==> src/rtl/glb_seq_pkg.sv <==
// Shared types and helpers for the global-buffer job sequencer.
package glb_seq_pkg;

    localparam int BUFFER_SIZE_DEF = 512;
    localparam int NUM_COL_DEF     = 8;
    localparam int AW              = $clog2(BUFFER_SIZE_DEF);
    localparam int IDW             = $clog2(NUM_COL_DEF) + 1;

    typedef enum logic [2:0] {
        WAIT_RST,
        IDLE,
        LOAD_FLTR,
        LOAD_IFMAP,
        DRAIN_FLTR,
        DRAIN_IFMAP,
        DONE
    } glb_seq_state_e;

    function automatic logic [31:0] sat_len(input logic [31:0] len, input logic [31:0] max_len);
        return (len > max_len) ? max_len : len;
    endfunction

endpackage

==> src/rtl/glb_seq_beat_cnt.sv <==
// Down-counter of remaining beats in the current phase; reloaded at every phase change.
module glb_seq_beat_cnt #(
    parameter int W = 10
) (
    input  logic         bus_clk,
    input  logic         rstn,
    input  logic         i_load,
    input  logic [W-1:0] i_load_val,
    input  logic         i_en,
    output logic         o_last
);

    logic [W-1:0] r_cnt;

    always_ff @(posedge bus_clk or negedge rstn) begin
        if (!rstn) begin
            r_cnt <= '0;
        end else if (i_load) begin
            r_cnt <= i_load_val;
        end else if (i_en && (r_cnt != '0)) begin
            r_cnt <= r_cnt - 1'b1;
        end
    end

    assign o_last = (r_cnt == W'(1));

endmodule

==> src/rtl/glb_seq_ctrl.sv <==
// Job sequencer: loads filter then ifmap words into the global buffer, then drains both to the PE array.
// Optional performance counters are enabled with GLB_SEQ_PERF_EN.
module glb_seq_ctrl
    import glb_seq_pkg::*;
#(
    parameter int DATA_WIDTH  = 16,
    parameter int NUM_COL     = NUM_COL_DEF,
    parameter int BUFFER_SIZE = BUFFER_SIZE_DEF
) (
    input  logic                                      bus_clk,
    input  logic                                      rstn,
    input  logic                                      cfg_valid,
    output logic                                      cfg_ready,
    input  logic [$clog2(BUFFER_SIZE):0]              cfg_fltr_len,
    input  logic [$clog2(BUFFER_SIZE):0]              cfg_ifmap_len,
    input  logic [7:0]                                cfg_kernel_size,
    input  logic                                      s_valid,
    output logic                                      s_ready,
    input  logic [DATA_WIDTH+$clog2(NUM_COL):0]       s_data,
    input  logic                                      pe_ready,
    input  logic                                      glb_ram_rst_busy,
    input  logic                                      glb_full,
    output logic                                      glb_load_ifmap,
    output logic                                      glb_load_fltr,
    output logic [$clog2(BUFFER_SIZE)-1:0]            glb_addr_in,
    output logic [$clog2(BUFFER_SIZE)-1:0]            glb_fltr_addr_in,
    output logic [DATA_WIDTH+$clog2(NUM_COL):0]       glb_data_in,
    output logic [DATA_WIDTH-1:0]                     glb_fltr_data_in,
    output logic [7:0]                                glb_kernel_size,
    output logic                                      glb_start,
    output logic                                      glb_flush_kernel,
    output logic                                      glb_flush_tag,
    output logic                                      busy,
    output logic                                      done,
    output logic                                      err_overflow
`ifdef GLB_SEQ_PERF_EN
    ,
    output logic [31:0]                               perf_stall_cycles,
    output logic [31:0]                               perf_job_cycles
`endif
);

    localparam int LAW = $clog2(BUFFER_SIZE);
    localparam int LW  = LAW + 1;
    localparam int SW  = DATA_WIDTH + $clog2(NUM_COL) + 1;
    localparam logic [31:0] MAX_LEN = 32'(BUFFER_SIZE);

    glb_seq_state_e r_state, w_state_next;

    logic [LW-1:0]         r_fltr_len, r_ifmap_len;
    logic [LW-1:0]         w_fltr_sat, w_ifmap_sat;
    logic [LAW-1:0]        r_wfl, r_wif;
    logic [7:0]            r_kernel_size;
    logic                  r_load_fltr, r_load_ifmap;
    logic [LAW-1:0]        r_fltr_addr, r_ifmap_addr;
    logic [DATA_WIDTH-1:0] r_fltr_data;
    logic [SW-1:0]         r_ifmap_data;
    logic                  r_err_overflow;

    logic          w_cfg_hs, w_fl_wr, w_if_wr, w_beat;
    logic          w_cnt_load, w_cnt_last;
    logic [LW-1:0] w_cnt_load_val;

    assign w_fltr_sat  = LW'(sat_len(32'(cfg_fltr_len), MAX_LEN));
    assign w_ifmap_sat = LW'(sat_len(32'(cfg_ifmap_len), MAX_LEN));
    assign w_cfg_hs    = (r_state == IDLE) && cfg_valid;
    assign w_fl_wr     = (r_state == LOAD_FLTR) && s_valid;
    assign w_if_wr     = (r_state == LOAD_IFMAP) && s_valid && !glb_full;

    // Each phase end picks the next non-empty phase directly, so empty phases cost no cycle.
    always_comb begin
        w_state_next     = r_state;
        w_cnt_load       = 1'b0;
        w_cnt_load_val   = '0;
        w_beat           = 1'b0;
        cfg_ready        = 1'b0;
        s_ready          = 1'b0;
        glb_flush_kernel = 1'b0;
        glb_start        = 1'b0;
        glb_flush_tag    = 1'b0;
        case (r_state)
            WAIT_RST: begin
                if (!glb_ram_rst_busy) w_state_next = IDLE;
            end
            IDLE: begin
                cfg_ready = 1'b1;
                if (cfg_valid) begin
                    w_cnt_load = 1'b1;
                    if (w_fltr_sat != '0) begin
                        w_state_next   = LOAD_FLTR;
                        w_cnt_load_val = w_fltr_sat;
                    end else if (w_ifmap_sat != '0) begin
                        w_state_next   = LOAD_IFMAP;
                        w_cnt_load_val = w_ifmap_sat;
                    end else begin
                        w_state_next   = DONE;
                    end
                end
            end
            LOAD_FLTR: begin
                s_ready = 1'b1;
                w_beat  = w_fl_wr;
                if (w_fl_wr && w_cnt_last) begin
                    w_cnt_load = 1'b1;
                    if (r_ifmap_len != '0) begin
                        w_state_next   = LOAD_IFMAP;
                        w_cnt_load_val = r_ifmap_len;
                    end else begin
                        w_state_next   = DRAIN_FLTR;
                        w_cnt_load_val = r_fltr_len;
                    end
                end
            end
            LOAD_IFMAP: begin
                s_ready = !glb_full;
                w_beat  = w_if_wr;
                if (w_if_wr && w_cnt_last) begin
                    w_cnt_load = 1'b1;
                    if (r_fltr_len != '0) begin
                        w_state_next   = DRAIN_FLTR;
                        w_cnt_load_val = r_fltr_len;
                    end else begin
                        w_state_next   = DRAIN_IFMAP;
                        w_cnt_load_val = r_ifmap_len;
                    end
                end
            end
            DRAIN_FLTR: begin
                glb_flush_kernel = pe_ready;
                w_beat           = pe_ready;
                if (pe_ready && w_cnt_last) begin
                    w_cnt_load = 1'b1;
                    if (r_ifmap_len != '0) begin
                        w_state_next   = DRAIN_IFMAP;
                        w_cnt_load_val = r_ifmap_len;
                    end else begin
                        w_state_next   = DONE;
                    end
                end
            end
            DRAIN_IFMAP: begin
                glb_start     = pe_ready;
                glb_flush_tag = pe_ready;
                w_beat        = pe_ready;
                if (pe_ready && w_cnt_last) w_state_next = DONE;
            end
            DONE: begin
                w_state_next = IDLE;
            end
            default: begin
                w_state_next = WAIT_RST;
            end
        endcase
    end

    glb_seq_beat_cnt #(
        .W(LW)
    ) u_beat_cnt (
        .bus_clk    (bus_clk),
        .rstn       (rstn),
        .i_load     (w_cnt_load),
        .i_load_val (w_cnt_load_val),
        .i_en       (w_beat),
        .o_last     (w_cnt_last)
    );

    // Write pointers free-run across jobs to stay aligned with the buffer's read pointers.
    always_ff @(posedge bus_clk or negedge rstn) begin
        if (!rstn) begin
            r_state        <= WAIT_RST;
            r_fltr_len     <= '0;
            r_ifmap_len    <= '0;
            r_kernel_size  <= '0;
            r_wfl          <= '0;
            r_wif          <= '0;
            r_load_fltr    <= 1'b0;
            r_load_ifmap   <= 1'b0;
            r_fltr_addr    <= '0;
            r_ifmap_addr   <= '0;
            r_fltr_data    <= '0;
            r_ifmap_data   <= '0;
            r_err_overflow <= 1'b0;
        end else begin
            r_state      <= w_state_next;
            r_load_fltr  <= w_fl_wr;
            r_load_ifmap <= w_if_wr;
            if (w_cfg_hs) begin
                r_fltr_len    <= w_fltr_sat;
                r_ifmap_len   <= w_ifmap_sat;
                r_kernel_size <= cfg_kernel_size;
            end
            if (w_fl_wr) begin
                r_fltr_addr <= r_wfl;
                r_fltr_data <= s_data[DATA_WIDTH-1:0];
                r_wfl       <= (r_wfl == LAW'(BUFFER_SIZE - 1)) ? '0 : r_wfl + 1'b1;
            end
            if (w_if_wr) begin
                r_ifmap_addr <= r_wif;
                r_ifmap_data <= s_data;
                r_wif        <= (r_wif == LAW'(BUFFER_SIZE - 1)) ? '0 : r_wif + 1'b1;
            end
            if ((r_state == LOAD_IFMAP) && s_valid && glb_full) r_err_overflow <= 1'b1;
        end
    end

    assign glb_load_fltr    = r_load_fltr;
    assign glb_load_ifmap   = r_load_ifmap;
    assign glb_fltr_addr_in = r_fltr_addr;
    assign glb_addr_in      = r_ifmap_addr;
    assign glb_fltr_data_in = r_fltr_data;
    assign glb_data_in      = r_ifmap_data;
    assign glb_kernel_size  = r_kernel_size;
    assign err_overflow     = r_err_overflow;
    assign busy             = (r_state != IDLE) && (r_state != WAIT_RST);
    assign done             = (r_state == DONE);

`ifdef GLB_SEQ_PERF_EN
    logic [31:0] r_perf_stall, r_perf_job;

    always_ff @(posedge bus_clk or negedge rstn) begin
        if (!rstn) begin
            r_perf_stall <= '0;
            r_perf_job   <= '0;
        end else if (w_cfg_hs) begin
            r_perf_stall <= '0;
            r_perf_job   <= '0;
        end else begin
            if (((r_state == DRAIN_FLTR) || (r_state == DRAIN_IFMAP)) && !pe_ready && (r_perf_stall != '1))
                r_perf_stall <= r_perf_stall + 1'b1;
            if (busy && (r_perf_job != '1))
                r_perf_job <= r_perf_job + 1'b1;
        end
    end

    assign perf_stall_cycles = r_perf_stall;
    assign perf_job_cycles   = r_perf_job;
`endif

endmodule
==> config.mk <==
export PLATFORM = ihp-sg13g2
export DESIGN_NAME = glb_seq_ctrl
export DESIGN_NICKNAME = d
export VERILOG_FILES = /design/src/rtl/glb_seq_pkg.sv /design/src/rtl/glb_seq_beat_cnt.sv /design/src/rtl/glb_seq_ctrl.sv
export SDC_FILE = /design/constraint.sdc
export NUM_CORES = 1
export LEC_CHECK = 0
export ABC_AREA = 1
export BUFFER_PORTS_ARGS = -buffer_cell sg13g2_buf_2
export CORE_ASPECT_RATIO = 2
export CORE_MARGIN = 18
export CORE_UTILIZATION = 59
export CTS_BUF_LIST = sg13g2_buf_4 sg13g2_buf_8 sg13g2_buf_16
export CTS_CLUSTER_DIAMETER = 150
export DETAILED_ROUTE_END_ITERATION = 12
export PLACE_DENSITY_LB_ADDON = 0.05
export SLEW_MARGIN = 0
export SYNTH_ARGS = -nofsm -noshare
export SYNTH_HDL_FRONTEND = slang
export SYNTH_SLANG_ARGS = --single-unit
==> constraint.sdc <==
create_clock -name bus_clk -period 3.9 [get_ports bus_clk]
set_input_delay 0.78 -clock bus_clk [delete_from_list [all_inputs] [get_ports bus_clk]]
set_output_delay 0.78 -clock bus_clk [all_outputs]
set_load 0.1 [all_outputs]
==> results.cfg <==
[synth]
synth_most_common_cell = dfrbpq_1
synth.top_cell.area_share_pct = 56.34
netlist_area_mm2 = 0.01009
synthesis.instances = 620
mappedNetlistNets = 675
ys_top_cells_by_count = dfrbpq_1 (116), nand2_1 (97), nor2_1 (76)
ys_seq_area_share_pct = 56.34
yosys.area.top_type = dfrbpq_1
syn_area_per_cell_um2 = 16.27
synthTopCellsByArea = dfrbpq_1 (56%), nand2_1 (7.0%), nor2_1 (5.5%)
synth_seq_cells = 116
yosys_warnings = 1
ys.flop_type = dfrbpq_1
synth_cell_types = 26

[setup_path]
worstPathRequired_ns = 3.12
arrival_ns = 1.35
crit_type = input pin to primary output
cp-start-kind = input pin
worstPathMaxFanout = 3
cp-end-kind = primary output

[die]
tap_cells = 0
die_h_um = 220.9
ioPinCount = 127
dieArea_mm2 = 0.02838
core_mm2 = 0.01672
die_w_um = 128.5
initial_utilization_pct = 60.32
placementRows = 48

[power]
power_density_mw_per_mm2 = 488.7
p_leak_nw = 340.3
ir_drop_v = 0.004956

[detailed_routing]
drtIter0Drc = 329
drtPass1Iterations = 5
vias = 4945
drt-total-wl_um = 21680
via_per_inst = 5.936
ant_nets = 0
drcViolationCount = 0
routedWlPerCell_um = 26.02

[global_routing]
grt_overflow = 0
grt_use_metal4_pct = 0.4563
grt_pass1_vias = 4961
grt_max_degree = 17
grt_pass1_wl_um = 33700
track_usage_pct = 10.72
antenna_found_initial = 0
use_metal2_pct = 30.46
gr-usage-metal3_pct = 13.75
busiest_layer = Metal2

[place]
place.gp.congestion = 0.5653
dpl.hpwl_um = 16710
placed_area_mm2 = 0.01139
dp.cells = 772
io_buffers = 126

[sta]
finalSetupViolCount = 0
max_freq_mhz = 470.0
fin_crit_sh_pct = 54.56
period_minus_slack_ns = 2.128
final_max_slew_viol_count = 0
worst_slew_pin_slew_ns = 0.3025
final-hold-violation-count = 0
maxSlewHeadroom_pct = 87.94
drv_fanout = 1
setup_tns_ns = 0
rsz0062_at_grt = false
fin_skew_ns = 0.008911

[job]
maxCapViolCount = 0

[finish]
num-nets-final = 878
final_util_pct = 77.50
final_area_mm2 = 0.01296
multi_input_area_mm2 = 0.003830
drive_gt1_share_pct = 24.73
stdcell_count = 833
n_antenna_cell = 0
area.sequential_mm2 = 0.005683
synthToLayoutAreaGrowth_pct = 28.48
fillers = 695

[status]
status = complete, but fails checks
violations = fanout limit

[cts]
cts_root_buf = buf_8
tritoncts = built
htree_levels = 5
clock_latency_ns = 0.36
cts_hold_buf = 0
postCtsSetupRepairBufs = 0
cts_sinks = 116
clk_path_buf_depth = 3
clk_pin_slew_ns = 0.02
cts_buffers = 49
ctsResizeCount = 0

[hold_path]
hold_path.class = register to register
[flip-flops by register name (all words and copies together) (netlist names)]
register          flops
glb_fltr_addr_in      9
glb_kernel_size       8
r_fltr_len           10
glb_load_ifmap        1
glb_load_fltr         1
glb_addr_in           9
r_ifmap_len          10
r_state               3
err_overflow          1
glb_data_in          20
r_wfl                 9
glb_fltr_data_in     16
r_wif                 9
u_beat_cnt.r_cnt     10
[logic make-up (layout without fill, tap and decap cells)]
kind of cell | Yosys count | in the layout | synth area share, %
muxes | 19 | 19 | 3.418
AOI/OAI and AO/OA | 87 | 87 | 8.184
xor gates and xnor gates | 20 | 20 | 2.878
and+or+nand+nor | 286 | 286 | 23.49
buffers and inverters | 92 | 305 | 5.685
DFF | 116 | 116 | 56.34
[metrics by stage]
stage	power, mW	worst slack, ns	hold WS [ns]
final	6.332	1.772	0.2769
after global routing	6.579	1.728	0.2901
after CTS	6.360	1.779	0.2794
after floorplan	4.134	1.151	0.2601
after global placement	4.586	1.657	0.2722
after detailed placement	4.633	1.592	0.2730
[cell usage in the layout (no fill, tap or decap)]
cell type | netlist | final
buf_16 | 0 | 16
nor2_2 | 15 | 15
dfrbpq_1 | 116 | 116
nand4_1 | 1 | 1
a22oi_1 | 4 | 4
nor2_1 | 76 | 76
nand2_1 | 97 | 97
xnor2_1 | 20 | 20
buf_8 | 1 | 33
nand2_2 | 9 | 9
o21ai_1 | 43 | 43
buf_2 | 4 | 127
inv_2 | 1 | 1
and2_1 | 1 | 1
buf_1 | 13 | 44
nor2b_1 | 20 | 20
a21o_1 | 8 | 8
and3_1 | 4 | 4
mux2_1 | 19 | 19
nand3_1 | 45 | 45
nand2b_1 | 8 | 8
nor3_1 | 6 | 6
inv_1 | 71 | 83
nor3_2 | 4 | 4
inv_4 | 1 | 1
a21oi_1 | 32 | 32
[metal layers]
metal	vias to the layer above	routed length (um)	part of all wire [%]
Metal5	-	49	0.23
Metal4	6	1228	5.7
Metal3	174	8137	38
Metal2	2263	12260	57
Metal1	2502	-	-
[path summary, 6_finish.rpt]
| path | start | to | slack [ns] | depth (start not counted) |
|---|---|---|---|---|
| setup / recovery | pe_ready | glb_start | 1.77 | 4 |
| hold / removal | r_wif[4]$_DFFE_PN0P_ | r_wif[4]$_DFFE_PN0P_ | 0.28 | 1 |
| setup reg to reg | r_state[0]$_DFFE_PN0P_ | glb_kernel_size[4]$_DFFE_PN0P_ | 2.07 | 7 |
| hold reg to reg | r_wif[4]$_DFFE_PN0P_ | r_wif[4]$_DFFE_PN0P_ | 0.28 | 1 |
| max in group asynchronous | rstn | r_fltr_len[3]$_DFFE_PN0P_ | 2.24 | 5 |
| min in group asynchronous | rstn | glb_addr_in[5]$_DFFE_PN0P_ | 0.65 | 1 |
[report_power, final]
part	switching (mW)	internal, mW	total, mW
Combinational	1.62	0.523	2.14
Sequential	0.207	2.28	2.49
Clock	0.479	1.22	1.70
[critical path: stages]
cell	delay (ns)
buf_2	0.06
nand2_1	0.07
nor2_1	0.16
buf_2	0.27
[area by class of cell]
cell class                 count  area share [%]
multi-input combinational    412           29.56
sequential                   116           43.85
inverter                      73           3.122
clock inverter                12          0.5041
clock buffer                  49           11.61
timing repair buffer         171           11.36
Note: power is estimated with default switching activity, not from simulation.
